--- src/rtl/itrx_aib_phy_pkg.sv ---
// Shared types and defaults for the AIB PHY I/O transmit sequencer.
package itrx_aib_phy_pkg;

    // Pad mode encodings as seen on mode_req / mode_cur.
    typedef enum logic [1:0] {
        ModeHiz    = 2'd0,
        ModeWeakPu = 2'd1,
        ModeWeakPd = 2'd2,
        ModeDrive  = 2'd3
    } pad_mode_e;

    typedef enum logic [1:0] {
        StPorHold = 2'd0,
        StStable  = 2'd1,
        StBreak   = 2'd2,
        StMake    = 2'd3
    } tx_seq_state_e;

    localparam int unsigned SettleCycDefault  = 4;
    localparam int unsigned SyncStagesDefault = 2;

    typedef struct packed {
        logic tx_en_buf;
        logic weakp1;
        logic weakp0;
    } pad_ctl_t;

    // At most one of the three pad enables is ever set for a given mode.
    function automatic pad_ctl_t mode_decode(input pad_mode_e mode);
        pad_ctl_t ctl;
        ctl = '0;
        unique case (mode)
            ModeWeakPu: ctl.weakp1    = 1'b1;
            ModeWeakPd: ctl.weakp0    = 1'b1;
            ModeDrive:  ctl.tx_en_buf = 1'b1;
            default:    ctl           = '0;
        endcase
        return ctl;
    endfunction

endpackage

--- src/rtl/itrx_aib_phy_sync.sv ---
// Multi-flop synchronizer with a selectable synchronous reset value.
module itrx_aib_phy_sync #(
    parameter int unsigned STAGES = 2
) (
    input  logic clk,
    input  logic rst,
    input  logic rst_val,
    input  logic d,
    output logic q
);

    logic [STAGES-1:0] sync_q;

    // Shift the asynchronous input through STAGES flops.
    always_ff @(posedge clk) begin
        if (rst) begin
            sync_q <= {STAGES{rst_val}};
        end else begin
            sync_q <= {sync_q[STAGES-2:0], d};
        end
    end

    assign q = sync_q[STAGES-1];

endmodule

--- src/rtl/itrx_aib_phy_io_tx_seq.sv ---
// Break-before-make pad mode sequencer for the AIB PHY transmit I/O.
module itrx_aib_phy_io_tx_seq
    import itrx_aib_phy_pkg::*;
#(
    parameter int unsigned SETTLE_CYC  = SettleCycDefault,
    parameter int unsigned SYNC_STAGES = SyncStagesDefault
) (
    input  logic       clk,
    input  logic       rst,
    input  logic       por_vcc_io,
    input  logic [1:0] mode_req,
    input  logic [1:0] str_req,
    input  logic       req_vld,
    output logic       req_rdy,
    input  logic       tx_dat,
    output logic       tx_en_buf,
    output logic       txdat_mux,
    output logic       weakp1,
    output logic       weakp0,
    output logic [1:0] ipdrv,
    output logic [1:0] indrv,
    output logic [1:0] mode_cur,
    output logic       done
);

    localparam logic [3:0] CntLoad = 4'(SETTLE_CYC - 1);

    logic          por_s;
    logic          accept;
    logic          same_req;
    tx_seq_state_e state_q, state_d;
    logic [3:0]    cnt_q, cnt_d;
    pad_mode_e     mode_q, mode_d;
    pad_mode_e     lat_mode_q, lat_mode_d;
    logic [1:0]    str_q, str_d;
    logic          done_q, done_d;
    logic          txdat_q;
    pad_ctl_t      ctl;

    // Reset to 1 so the pad stays in POR_HOLD until the I/O supply is seen good.
    itrx_aib_phy_sync #(
        .STAGES (SYNC_STAGES)
    ) u_por_sync (
        .clk     (clk),
        .rst     (rst),
        .rst_val (1'b1),
        .d       (por_vcc_io),
        .q       (por_s)
    );

    assign req_rdy  = (state_q == StStable) && !por_s;
    assign accept   = req_vld && req_rdy;
    assign same_req = (mode_req == mode_q) && (str_req == str_q);

    // State, counter and latched-request registers.
    always_ff @(posedge clk) begin
        if (rst) begin
            state_q    <= StPorHold;
            cnt_q      <= '0;
            mode_q     <= ModeWeakPd;
            lat_mode_q <= ModeHiz;
            str_q      <= '0;
            done_q     <= 1'b0;
            txdat_q    <= 1'b0;
        end else begin
            state_q    <= state_d;
            cnt_q      <= cnt_d;
            mode_q     <= mode_d;
            lat_mode_q <= lat_mode_d;
            str_q      <= str_d;
            done_q     <= done_d;
            txdat_q    <= tx_dat;
        end
    end

    // Next-state: POR overrides everything and drops any in-flight request silently.
    always_comb begin
        state_d    = state_q;
        cnt_d      = cnt_q;
        mode_d     = mode_q;
        lat_mode_d = lat_mode_q;
        str_d      = str_q;
        done_d     = 1'b0;
        if (por_s) begin
            state_d = StPorHold;
            cnt_d   = '0;
        end else begin
            unique case (state_q)
                StPorHold: begin
                    state_d    = StStable;
                    mode_d     = ModeWeakPd;
                    lat_mode_d = ModeWeakPd;
                    str_d      = '0;
                end
                StStable: begin
                    if (accept) begin
                        if (same_req) begin
                            done_d = 1'b1;
                        end else begin
                            state_d    = StBreak;
                            lat_mode_d = pad_mode_e'(mode_req);
                            str_d      = str_req;
                            cnt_d      = CntLoad;
                        end
                    end
                end
                StBreak: begin
                    if (cnt_q == '0) begin
                        state_d = StMake;
                        mode_d  = lat_mode_q;
                    end else begin
                        cnt_d = cnt_q - 4'd1;
                    end
                end
                StMake: begin
                    state_d = StStable;
                    done_d  = 1'b1;
                end
                default: state_d = StPorHold;
            endcase
        end
    end

    // Pad output decode from the registered state and applied mode.
    always_comb begin
        ctl       = '0;
        txdat_mux = 1'b0;
        ipdrv     = str_q;
        indrv     = str_q;
        mode_cur  = mode_q;
        unique case (state_q)
            StPorHold: begin
                ctl.weakp0 = 1'b1;
                ipdrv      = '0;
                indrv      = '0;
                mode_cur   = ModeWeakPd;
            end
            StBreak: begin
                mode_cur = ModeHiz;
            end
            StStable, StMake: begin
                ctl       = mode_decode(mode_q);
                txdat_mux = (mode_q == ModeDrive) && txdat_q;
            end
            default: ctl = '0;
        endcase
    end

    assign tx_en_buf = ctl.tx_en_buf;
    assign weakp1    = ctl.weakp1;
    assign weakp0    = ctl.weakp0;
    assign done      = done_q;

endmodule

--- config.mk ---
export PLATFORM = ihp-sg13g2
export DESIGN_NAME = itrx_aib_phy_io_tx_seq
export DESIGN_NICKNAME = d
export VERILOG_FILES = /design/src/rtl/itrx_aib_phy_pkg.sv /design/src/rtl/itrx_aib_phy_sync.sv /design/src/rtl/itrx_aib_phy_io_tx_seq.sv
export SDC_FILE = /design/constraint.sdc
export NUM_CORES = 1
export LEC_CHECK = 0
export ABC_AREA = 1
export BUFFER_PORTS_ARGS = -buffer_cell sg13g2_buf_2
export CORE_AREA = 18 18 81 84
export CTS_CLUSTER_SIZE = 8
export DETAILED_ROUTE_END_ITERATION = 8
export DIE_AREA = 0 0 99 102
export GPL_TIMING_DRIVEN = 0
export PLACE_DENSITY = 0.64
export SLEW_MARGIN = 0
export SYNTH_ARGS = -nofsm -noshare
export SYNTH_HDL_FRONTEND = slang
export SYNTH_SLANG_ARGS = --single-unit
--- constraint.sdc ---
create_clock -name clk -period 1.4 [get_ports clk]
set_clock_uncertainty 0.05 [all_clocks]
set_input_delay 0.21 -clock clk [delete_from_list [all_inputs] [get_ports clk]]
set_output_delay 0.21 -clock clk [all_outputs]
set_load 0.02 [all_outputs]
; After elaboration in Yosys (flattened, before gate mapping)
; Cells that the tools add are included.
[totals]
elab_cells = 66
reg_bits = 16
[op_classes]
mux = 27
bitwise_logic = 1
n_reduce_logical = 17
addsub = 1
n_eq_ne = 12
[op_table]
columns = operator, count
row1 = 2-to-1 mux 2 bit, 10
row2 = case mux 2 bit (2 select lines), 4
row3 = 2-to-1 mux 4 bit, 3
row4 = "== test 2 bit, second input constant", 4
row5 = "!= test 2 bit, second input constant", 4
row6 = case mux 4 bit (2 select lines), 1
row7 = AND reduction 4 bit, 2
row8 = 2-to-1 mux 1 bit, 6
row9 = case mux 2 bit (3 select lines), 1
row10 = AND reduction 3 bit, 2
row11 = nonzero test 2 bit, 3
row12 = OR reduction 2 bit, 3
row13 = "== test 2 x 1 -> 1 bit, second input constant", 2
row14 = == test 2 bit, 2
row15 = logical AND 1 bit, 4
row16 = zero test 4 bit, 1
row17 = case mux 1 bit (2 select lines), 2
row18 = "subtractor 4 x 1 -> 4 bit, second input constant", 1
row19 = zero test 2 bit, 1
row20 = zero test 1 bit, 1
row21 = inverter 1 bit, 1

; Longest topological paths before layout
; Gate-level depths: netlist (run 1).
[logic_depth]
word_depth = 5
mapped_depth = 9
mapped_depth_nobuf = 9

; Modules after synthesis
; Synthesis (run 1) repeated with hierarchy kept, for this count alone.
[hier_totals]
cells_unflattened = 114
area_unflattened_um2 = 1660.2
[modules_own_cells]
columns = mod, n_inst, area_each_um2, cells_each
row1 = itrx_aib_phy_io_tx_seq, 1, 1496.9, 105
row2 = itrx_aib_phy_sync, 1, 163.3, 9

; Worst setup path after synthesis (run 1)
; No wires, ideal clock.
[synth_timing]
kind = register -> register
from = register state_q[0]
to = register str_q[0]
t_arrival_ns = 0.896
setup_slack_ns = 0.335
path_stages_with_launch = 9
required_ns = 1.231
setup_time_ns = 0.119
cell_sequence = dfrbpq_1 nand2_2 nor2_2 and2_2 nand2_2 nand2_2 nand2_2 nand2_1 nor2b_2
[synth_between]
elab_chain_len = 5
elab_cells_between_ends = 9
cone_classes = 3 x eq/ne / 1 x mux / 5 x reduce/logical
[synth_lines]
columns = element, line_no
row1 = "start, declared", itrx_aib_phy_io_tx_seq.sv:31  ; tx_seq_state_e state_q, state_d;
row2 = "start signal, assigned", itrx_aib_phy_io_tx_seq.sv:58  ; state_q <= StPorHold;
row3 = "start signal, assigned", itrx_aib_phy_io_tx_seq.sv:66  ; state_q <= state_d;
row4 = == test 2 x 1 -> 1 bit, itrx_aib_phy_io_tx_seq.sv:51  ; assign req_rdy = (state_q == StStable) && !por_s;
row5 = logical AND 1 bit, itrx_aib_phy_io_tx_seq.sv:51
row6 = net req_rdy, itrx_aib_phy_io_tx_seq.sv:14  ; output logic req_rdy,
row7 = logical AND 1 bit, itrx_aib_phy_io_tx_seq.sv:52  ; assign accept = req_vld && req_rdy;
row8 = != test 2 bit (no source line), -
row9 = AND reduction 4 bit (no source line), -
row10 = "end signal, assigned", itrx_aib_phy_io_tx_seq.sv:70  ; str_q <= str_d;
row11 = "end, declared", itrx_aib_phy_io_tx_seq.sv:35  ; logic [1:0] str_q, str_d;
; The timed path passes the listed nets, and every way through them passes these cells.
; A chain may end at the register's enable or synchronous reset.

; Worst setup path after layout (run 1)
[layout_timing]
from = register state_q[0]
to = output port txdat_mux
[layout_between]
elab_chain_len = 3
elab_cells_between_ends = 4
cone_classes = 2 x eq/ne / 1 x mux / 1 x reduce/logical
[layout_lines]
columns = element, line_no
row1 = == test 2 x 1 -> 1 bit or == test 2 bit (tied branches), itrx_aib_phy_io_tx_seq.sv:131  ; unique case (state_q)
row2 = OR reduction 2 bit (*), itrx_aib_phy_io_tx_seq.sv:131
row3 = 2-to-1 mux 1 bit (*), itrx_aib_phy_io_tx_seq.sv:131
row4 = "end, declared", itrx_aib_phy_io_tx_seq.sv:17  ; output logic txdat_mux,
; Every way passes the cells marked *; elsewhere a longest branch is shown, timed or not.

==> summary.md, run 1 <==
| Metric | Value |
|---|---|
| Outcome | finished clean |
| P&R area growth vs syn | 20.3% |
| Fill count | 255 |
| Maximum VDD drop | ~3.1 mV |
| DR pass1 iterations | 4 |
| Slowest-stage cell, CP | dfrbpq_1 |
| Die width | approximately 99 um |
| Placed instance count | 146 |
| Post-DP HPWL | 2240 um |
| CORE AREA | roughly 0.004 mm^2 |
| Row cnt | 17 |
| TritonCTS clock tree | built |
| Total global-route track usage | under 10% |
| Count of pins over their slew limit | 0 |
| CP Max Fanout | 6 |
| Flops & latches, synth | 16 |
| # hold bufs at CTS | 0 |
| Initial antenna violation count | 0 |
| Mapped Area | between 0.0015 and 0.002 mm^2 |
| CP endpoint kind | output pin |
| Post-detailed-route count of antenna-violating nets | 0 |
| Global-route wire length before repair | between 4000 and 5000 um |
| Die area | 0.0101 mm^2 |
| Clk buf depth | 2 |
| Netlist cell types | 23 |
| Clock buffers created by TritonCTS | 5 |
| Delay-heaviest family, CP | simple AND/OR/NAND/NOR gates |
| CP Cell Sequence | nand2_1, nor2b_1, and2_1, buf_2 |
| Max stage delay on crit path | between 0.2 and 0.3 ns |
| RSZ-0062 raised after global routing | no |
| Multiplexer share of the synthesized area | 0% |
| Gpl congestion | roughly 0.49 |
| Final WS setup | 0.273 ns |
| Largest family of logic cells by synthesized area | simple AND/OR/NAND/NOR gates |
| Gate Count Post-Synth | 111 |
| Post-Route WL | 2710 um |
| Pins over their fanout limit | 0 |
| MaxCap Viol Count | 0 |
| Wire per inst | about 18 um |
| Fin Setup TNS | 0 ns |
| N_taps | 0 |
| Warnings, synthesis | 1 |
| Worst-Margin Slew | roughly 0.22 ns |
| Rel. slew slack | around nine tenths |
| FMAX | between 800 and 900 MHz |
| Die Y | ~100 um |
| Most frequent cells in the layout | buf_2, nand2_1, dfrbpq_1, tiehi, inv_1 |
| Fin crit period | 1.13 ns |
| Post-cts repair resize count | 0 |
| CP Buf/Inv Count | 1 |
| Worst setup path class | register to output pin |
| Complex-gate fraction of the synthesized area | approximately 4.4% |
| I/O pin total | 21 |
| Type of origin of the critical path | register |
| Post-synthesis xor/xnor area fraction | under 10% |
| Overall power | about 850 uW |
| Initial core utilization | 41.2% |
| I/O Buffers | 20 |
| Largest net degree at the start of global routing | 8 |
| Hold Crit Class | input port to register |
| Detailed-route via count | around 730 |
| DRC | 0 |
| Seq/Total Area, Yosys | approximately 47% |
| CTS Root Cell | buf_2 |
| Final hold vios | 0 |
| FF-to-FF Start | state_q[0] |
| Hold path start | rst |
| Clock Latency Late Sink | ~0.18 ns |
| Initial DRC Count | 59 |
| Leakage Power | ~0.13 uW |
| Total inserted antenna cells | 0 |
| Grt ovf | 0 |
| CP Launch Point | state_q[0] |
| Final Setup Violations | 0 |
| Routed vias/inst | ~4.8 |
| Fin crit share | between 80% and 90% |
| Critical Path AT | about 0.87 ns |
| Synth area leaders | dfrbpq_1, nand2_1, nand3_1 |
| Commonest non-fill, non-tap cell in the layout | buf_2 |
| Share of cells above drive strength 1 | around 31% |
| Clk slew on worst S/H paths | around 0.050 ns |
| Setup repair bufs after CTS | 0 |
| # H-tree levels | 2 |
| Final #Nets | around 160 |
| Pre-CTS setup slack | 0.305 ns |
| Syn_area_per_cell | around 15 um^2 |
| Power per cell area | ~430 mW/mm^2 |
| Post-Layout Cell Count | 151 |
| Final core occ | around half |
| Simple-Gate Fraction of Synth Area | 36.9% |
| Area leader, netlist | dfrbpq_1 |
| Vias in the first global route | slightly below 800 |
| Synth top area share | a little under half |
| CTS Sinks | 16 |
| WP data required | 1.14 ns |
[flip-flops by register name (all words and copies together) (netlist names)]
register / flops
str_q: 2
state_q: 2
cnt_q: 4
mode_q: 2
lat_mode_q: 2
done: 1
txdat_q: 1
u_por_sync.sync_q: 2
[through the flow]
| step | instance area, um^2 | hold WS (ns) |
|---|---|---|
| finish | 1990 | 0.110 |
| global route | 1990 | 0.0872 |
| CTS | 1990 | 0.0986 |
| detailed placement | 1940 | 0.216 |
| global placement | 1940 | 0.209 |
| floorplan | 1760 | 0.203 |
[final cells by class]
| type | instances | area (um^2) | share of cell area [%] |
|---|---|---|---|
| clock buffer | 5 | 45.4 | 2.28 |
| multi-input combinational | 80 | 769 | 38.7 |
| tie | 16 | 116 | 5.84 |
| inverter | 12 | 78.0 | 3.92 |
| sequential | 16 | 784 | 39.4 |
| timing repair buffer | 20 | 181 | 9.12 |
| buffer | 2 | 14.5 | 0.730 |
[synthesized netlist by cell type]
master / n
a21oi_1: 6
and2_1: 1
and2_2: 1
and3_1: 1
buf_1: 2
dfrbpq_1: 16
inv_1: 11
inv_8: 1
nand2_1: 21
nand2_2: 6
nand2b_1: 2
nand2b_2: 2
nand3_1: 10
nor2_1: 7
nor2_2: 7
nor2b_1: 2
nor2b_2: 4
nor3_1: 1
nor3_2: 1
o21ai_1: 2
tiehi: 1
xnor2_1: 2
xor2_1: 4
[metal layers]
layer,wire (um),track usage [%],vias up,part of all wire [%]
Metal4,57,0,0,2.1
Metal1,-,-,422,-
Metal5,0,0,-,0
Metal2,1420,9.78,295,52
Metal3,1240,7.21,8,46
[cells by family after synthesis]
kind of cell           after synthesis
AND/OR/NAND/NOR                     66
flip-flops                          16
buffers and inverters               14
AO/OA/AOI/OAI                        8
XOR/XNOR                             6
other                                1
[power breakdown]
part           switching (uW)  internal, uW
logic                    27.6          26.6
registers                5.40           621
clock network            97.1          70.5
total                     130           718
[worst paths after layout]
check	to	slack, ns	cells after the start
min reg2reg	u_por_sync.sync_q[1]	0.23	1
min	txdat_q	0.11	2
max	txdat_mux	0.27	4
max reg2reg	str_q[0]	0.29	8
(Power assumes the default switching activity.)
==> inputs of run 2 (changes only) <==
- ABC_AREA: 1 -> 0
- PLACE_DENSITY: 0.64 -> 0.66
- clock period: 1.4 -> 1 ns (I/O delays scaled with it)
==> run 2 against run 1 <==
The flow now finishes with violations (negative setup slack). Routed wire length rose by 26%. First-iteration DRC count is 19% lower. Synthesized area is 0.44% lower. Register-to-register slack lost 0.28 ns. Sequential power increased by 38%. Combinational power increased by 32%. Clock-buffer cell count did not move. Global-route usage up 0.92 points. Worst hold slack lost 0.043 ns. Setup slack worse by 0.29 ns.
==> summary.md, run 2 <==
| Metric | Value |
|---|---|
| Clock buffers created by TritonCTS | 5 (unchanged) |
| Initial antenna violation count | 0 (unchanged) |
| TritonCTS clock tree | built |
| # hold bufs at CTS | 0 (unchanged) |
| Final hold vios | 0 (unchanged) |
| P&R area growth vs syn | 44.7% |
| Post-detailed-route count of antenna-violating nets | 0 (unchanged) |
| Die Y | 102 um (unchanged) |
| Worst-Margin Slew | 0.182 ns (-0.0408 ns) |
| Gate Count Post-Synth | 105 (-5.4%) |
| FMAX | roughly 990 MHz |
| MaxCap Viol Count | 0 (unchanged) |
| Failing checks | negative setup slack |
| Final #Nets | 178 (+9.9%) |
| Crit path depth | 5 (+1) |
| Gpl congestion | 0.490 (-0.61%) |
| Complex-gate fraction of the synthesized area | 10.8% (+6.4 points) |
| Flops & latches, synth | 16 (unchanged) |
| Global-route wire length before repair | 5530 um (+25%) |
| CP Buf/Inv Count | 2 (+1) |
| Wire per inst | 20.4 um (+14%) |
| Delay-heaviest family, CP | flip-flops |
| # H-tree levels | 2 (unchanged) |
| Maximum VDD drop | 3.69 mV (+18%) |
| Most frequent cells in the layout | buf_2, buf_1, tiehi |
| Synth top area share | 47.6% (+0.21 points) |
| Rel. slew slack | 92.8% (+1.6 points) |
| CP Max Fanout | 4 (-2) |
| Vias in the first global route | 873 (+12%) |
| N_taps | 0 (unchanged) |
| Fin crit period | between 1 and 1.5 ns |
| Routed vias/inst | 5.39 (+12%) |
| Detailed-route via count | 900 (+24%) |
| Path depth of the worst reg2reg path | 6 (-2) |
| Count of pins over their slew limit | 0 (unchanged) |
| Flip-flop count of the largest register after layout | 4 (unchanged) |
| DR pass1 iterations | 4 (unchanged) |
| Post-synthesis xor/xnor area fraction | 4.41% (-0.86 points) |
| Post-Route WL | 3410 um (+26%) |
| Post-DP HPWL | 2430 um (+8.3%) |
| Multiplexer share of the synthesized area | 1.10% (+1.1 points) |
| Clk buf depth | 2 (unchanged) |
| Simple-Gate Fraction of Synth Area | 31.2% (-5.7 points) |
| Fin crit share | 101% |
| Synth Flop Type | dfrbpq_1 |
| Initial DRC Count | 48 (-19%) |
| CP endpoint kind | output pin |
| Outcome | finished with violations |
| CTS Root Cell | buf_2 |
| Largest net degree at the start of global routing | 9 (+1) |
| Grt ovf | 0 (unchanged) |
| Clock Latency Late Sink | 0.19 ns (about the same) |
| Synth area leaders | dfrbpq_1, nor2_1, a21oi_1 |
| WP data required | 0.80 ns (-0.34 ns) |
| Synth top cells by count | dfrbpq_1, nor2_1, a21oi_1 |
| Share of cells above drive strength 1 | 35.3% (+4.2 points) |
| Clk slew on worst S/H paths | 0.05 ns (about the same) |
| Critical Path AT | 0.81 ns (-0.06 ns) |
| Biggest register | cnt_q |
| Netlist cell types | 28 (+22%) |
| Post-Layout Cell Count | 167 (+11%) |
| Pins over their fanout limit | 0 (unchanged) |
| Worst setup path class | register to output pin |
| Area leader, netlist | dfrbpq_1 |
| CTS Sinks | 16 (unchanged) |
| Hold Crit Class | input port to register |
| Type of origin of the critical path | register |
| Final core occ | 59.4% (+9.8 points) |
| Total inserted antenna cells | 0 (unchanged) |
| Final Setup Violations | 2 (+2) |
| Final WS setup | -0.0135 ns (-0.287 ns) |
| Commonest non-fill, non-tap cell in the layout | buf_2 |
| Leakage Power | 0.116 uW (-12%) |
| Power per cell area | 492 mW/mm^2 (+15%) |
| Warnings, synthesis | 1 (unchanged) |
| DRC | 0 (unchanged) |
| I/O pin total | 21 (unchanged) |
| Syn_area_per_cell | 15.7 um^2 (+5.3%) |
| Count leader, synth | dfrbpq_1 |
| Total global-route track usage | 5.11% (+0.92 points) |
| Max stage delay on crit path | 0.22 ns (-0.04 ns) |
| Initial core utilization | 41.0% (-0.18 points) |
| Hold depth | 2 (unchanged) |
| I/O Buffers | 20 (unchanged) |
| Die area | 0.0101 mm^2 (unchanged) |
| Die width | 99 um (unchanged) |
| Row cnt | 17 (unchanged) |
| CP Cell Sequence | buf_8, nor2b_2, a21oi_2, nor2b_2, buf_8 |
| Mapped Area | 0.00165 mm^2 (-0.44%) |
| Seq/Total Area, Yosys | 47.6% (+0.21 points) |
| Fin Setup TNS | -0.0183 ns (-0.0183 ns) |
| Placed instance count | 142 (-2.7%) |
| Slowest-stage cell, CP | dfrbpq_2 |
| Largest family of logic cells by synthesized area | simple AND/OR/NAND/NOR gates |
| RSZ-0062 raised after global routing | yes |
| CORE AREA | 0.00401 mm^2 (unchanged) |
## run 2: area by class of cell
type	count	area, um^2
multi-input combinational	77	840
clock buffer	5	45.4
buffer	6	79.8
fill	227	1630
inverter	5	29.0
sequential	16	797
tie	16	116
timing repair buffer	42	474
## run 2: cell families (layout without fill, tap and decap cells)
| group | Yosys count | in the layout |
|---|---|---|
| multiplexers | 1 | 1 |
| buffers and inverters | 11 | 58 |
| flip-flops | 16 | 16 |
| XOR/XNOR | 5 | 5 |
| AND/OR/NAND/NOR | 53 | 53 |
| other | 1 | 16 |
| AO/OA/AOI/OAI | 18 | 18 |
## run 2: per-stage QoR
stage,setup WS (ns),total power [uW],area (um^2),hold WS (ns)
2_1_floorplan,0.0370,906,1750,0.190
3_3_place_gp,-0.0584,927,1940,0.222
3_5_place_dp,-0.0591,930,1950,0.227
4_1_cts,-0.0451,1170,2150,0.0542
5_1_grt,-0.101,1220,2380,0.0336
6_report,-0.0135,1170,2380,0.0665
## run 2: final timing paths
| check | startpoint | slack, ns | to |
|---|---|---|---|
| worst min-delay path | tx_dat | 0.07 | txdat_q |
| worst min register to register | u_por_sync.sync_q[0] | 0.24 | u_por_sync.sync_q[1] |
| worst max register to register | str_q[1] | 0.01 | state_q[0] |
| worst max-delay path | state_q[0] | -0.01 | weakp0 |
## run 2: timing repair
action | 4_1_cts | 5_1_grt
setup buffers | 6 | 15
endpoints found under the setup margin | 17 | 23
pin swaps | 5 | 21
gates resized for setup | 18 | 24
## run 2: power by group
group	internal, uW	switching [uW]
sequential	861	4.04
combinational	32.5	39.0
clock	98.7	136
total	992	179
## run 2: layer usage
layer	track usage, %	routed length, um
Metal2	13.0	1870
Metal3	7.95	1450
Metal4	0	97
Metal5	0	0
==> inputs of run 3 (changes only) <==
--- a/config.mk
+++ b/config.mk
@@ -14,4 +14,5 @@
 export GPL_TIMING_DRIVEN = 0
 export PLACE_DENSITY = 0.66
+export REMOVE_ABC_BUFFERS = 1
 export SLEW_MARGIN = 0
 export SYNTH_ARGS = -nofsm -noshare
==> constraint.sdc (replaced) <==
create_clock -name clk -period 1 [get_ports clk]
set_clock_uncertainty 0.05 [all_clocks]
set_input_delay 0 -clock clk [delete_from_list [all_inputs] [get_ports clk]]
set_output_delay 0 -clock clk [all_outputs]
set_load 0.02 [all_outputs]
==> run 3 against run 2 <==
Routed wire length shrank 6.5%. Global-route usage shrank 0.40 points. Utilization shrank 5.0 points. The run still ends with negative setup slack unresolved. Largest cell class unchanged.
==> summary.md, run 3 (same netlist as run 2, synthesis figures left out) <==
| Metric | Value |
|---|---|
| Outcome | finished with violations |
| Failing checks | negative setup slack |
| Clk buf depth | 2 (unchanged) |
| Largest net degree at the start of global routing | 9 (unchanged) |
| Initial core utilization | 41.0% (unchanged) |
| Gpl congestion | 0.455 (-7.2%) |
| I/O pin total | 21 (unchanged) |
| Fin crit period | 1.01 ns (-0.00169 ns) |
| Die area | 0.0101 mm^2 (unchanged) |
| Post-detailed-route count of antenna-violating nets | 0 (unchanged) |
| Post-Route WL | 3190 um (-6.5%) |
| Sw frac | 15.1% (-0.18 points) |
| Final Setup Violations | 1 (-1) |
| DRC | 0 (unchanged) |
| CP Max Fanout | 8 (+4) |
| N_taps | 0 (unchanged) |
| Biggest register | cnt_q |
| Hold slack | 0.0224 ns (-0.0441 ns) |
| CTS Sinks | 16 (unchanged) |
| Rel. slew slack | 91.3% (-1.5 points) |
| WP data required | 1.02 ns (+0.22 ns) |
| CORE AREA | 0.00401 mm^2 (unchanged) |
| Cell Area, Placed | 0.00192 mm^2 (-1.6%) |
| I/O Buffers | 20 (unchanged) |
| Slowest-stage cell, CP | dfrbpq_2 |
| Clock Latency Late Sink | 0.19 ns (about the same) |
| Fill count | 247 (+8.8%) |
| Final WS setup | -0.0118 ns (+0.00169 ns) |
| Initial antenna violation count | 0 (unchanged) |
| Maximum VDD drop | 4.24 mV (+15%) |
| Hold Crit Class | input port to register |
| Detailed-route via count | 837 (-7.0%) |
| Worst-Margin Slew | 0.218 ns (+0.0364 ns) |
| CTS Root Cell | buf_2 |
| Routed vias/inst | 5.13 (-4.7%) |
| Fin crit share | 101% (-0.17 points) |
| CP endpoint kind | register |
| Internal power | 993 uW (+0.10%) |
| Count of pins over their slew limit | 0 (unchanged) |
| Total inserted antenna cells | 0 (unchanged) |
| Power per cell area | 536 mW/mm^2 (+9.0%) |
| Wire per inst | 19.6 um (-4.2%) |
| P_sw | 177 uW (-1.3%) |
| Share of cells above drive strength 1 | 24.5% (-11 points) |
| Final hold vios | 0 (unchanged) |
| Max stage delay on crit path | 0.22 ns (about the same) |
| Worst setup path class | register to register |
| Flip-flop count of the largest register after layout | 4 (unchanged) |
| Type of origin of the critical path | register |
| DR pass1 iterations | 4 (unchanged) |
| Commonest non-fill, non-tap cell in the layout | buf_2 |
| Vias in the first global route | 849 (-2.7%) |
| Final #Nets | 174 (-2.2%) |
| Row cnt | 17 (unchanged) |
| Clk slew on worst S/H paths | 0.05 ns (about the same) |
| Clock buffers created by TritonCTS | 5 (unchanged) |
| P&R area growth vs syn | 32.5% |
| Sequential power share | 73.8% (about the same) |
| Pins over their fanout limit | 0 (unchanged) |
| Initial DRC Count | 95 (+98%) |
| Clock power frac | 20.2% (+0.2 points) |
| Die Y | 102 um (unchanged) |
| Most frequent cells in the layout | buf_2, buf_1, tiehi |
| Grt ovf | 0 (unchanged) |
| MaxCap Viol Count | 0 (unchanged) |
| Final Cell Area | 0.00218 mm^2 (-8.4%) |
| FMAX | 988 MHz (+0.17%) |
| TritonCTS clock tree | built |
| Post-DP HPWL | 2380 um (-2.0%) |
| Critical Path AT | 1.03 ns (+0.22 ns) |
| Leakage Power | 0.121 uW (+4.0%) |
| Die width | 99 um (unchanged) |
| # H-tree levels | 2 (unchanged) |
| CP Cell Sequence | buf_8, nand2b_2, o21ai_1, mux2_1, nand2b_1 |
| RSZ-0062 raised after global routing | yes |
| Total global-route track usage | 4.71% (-0.40 points) |
| Global-route wire length before repair | 5100 um (-7.7%) |
| Comb pwr share | 6.0% (about the same) |
-- run 3: cell types whose count changed in the layout (fill, tap and decap cells not counted), moves of 2 or more --
cell,delta
dfrbpq_1,+2
nor2_1,+3
buf_8,-9
nor2_2,-3
nor2b_2,-2
dlygate4sd3_1,+3
nor2b_1,+2
buf_2,+3
dfrbpq_2,-2
-- run 3: path summary, 6_finish.rpt --
kind	from	end	slack, ns	cells after the start
worst min-delay path	rst	txdat_q	0.02	3
worst max register to register	state_q[0]	mode_q[1]	-0.01	5
worst min register to register	u_por_sync.sync_q[0]	u_por_sync.sync_q[1]	0.24	1
worst max-delay path	state_q[0]	mode_q[1]	-0.01	5
-- run 3: per-layer routing --
layer | track usage (%) | vias to the layer above | routed length (um)
Metal4 | 0 | 0 | 126
Metal2 | 13.1 | 341 | 1950
Metal3 | 6.43 | 16 | 1120
Metal1 | - | 480 | -
Metal5 | 0 | - | 0
-- run 3: layout make-up --
cell class,count,area [um^2],area share [%]
tie,16,116,5.32
sequential,16,793,36.4
timing repair buffer,44,403,18.5
multi-input combinational,77,797,36.5
clock buffer,5,45.4,2.08
inverter,5,27.2,1.25
-- run 3: critical path, delay by kind of cell (launching register included) --
family	cells	cell delay, ns
buffers and inverters	1	0.09
flip-flops	1	0.22
AO/OA/AOI/OAI	1	0.17
multiplexers	1	0.20
AND/OR/NAND/NOR	2	0.17
-- run 3: power groups by stage --
stage                     sequential [uW]  combinational, uW  clock [uW]
after floorplan                       874               28.2           0
after global placement                875               49.2           0
after detailed placement              874               55.1           0
after CTS                             863               64.9         245
after global routing                  862               77.6         273
final                                 864               70.1         236
-- run 3: through the flow --
stage | total power [uW] | std cells | util, % | setup WS [ns] | setup TNS (ns)
CTS | 1170 | 153 | 52.1 | -0.0256 | -0.0256
global route | 1210 | 163 | 54.4 | -0.0387 | -0.171
detailed placement | 929 | 138 | 47.9 | -0.190 | -0.821
global placement | 924 | 134 | 47.1 | -0.0479 | -0.129
floorplan | 902 | 114 | - | 0.0815 | 0
finish | 1170 | 163 | 54.4 | -0.0118 | -0.0118
-- run 3: what timing repair did --
item / in CTS / in global routing
resized for setup: 6 / 8
hold endpoints to repair: 3 / 0
endpoints found under the setup margin: 14 / 13
hold buffers: 3 / 0
setup buffers: 8 / 10
pin swaps: 3 / 8
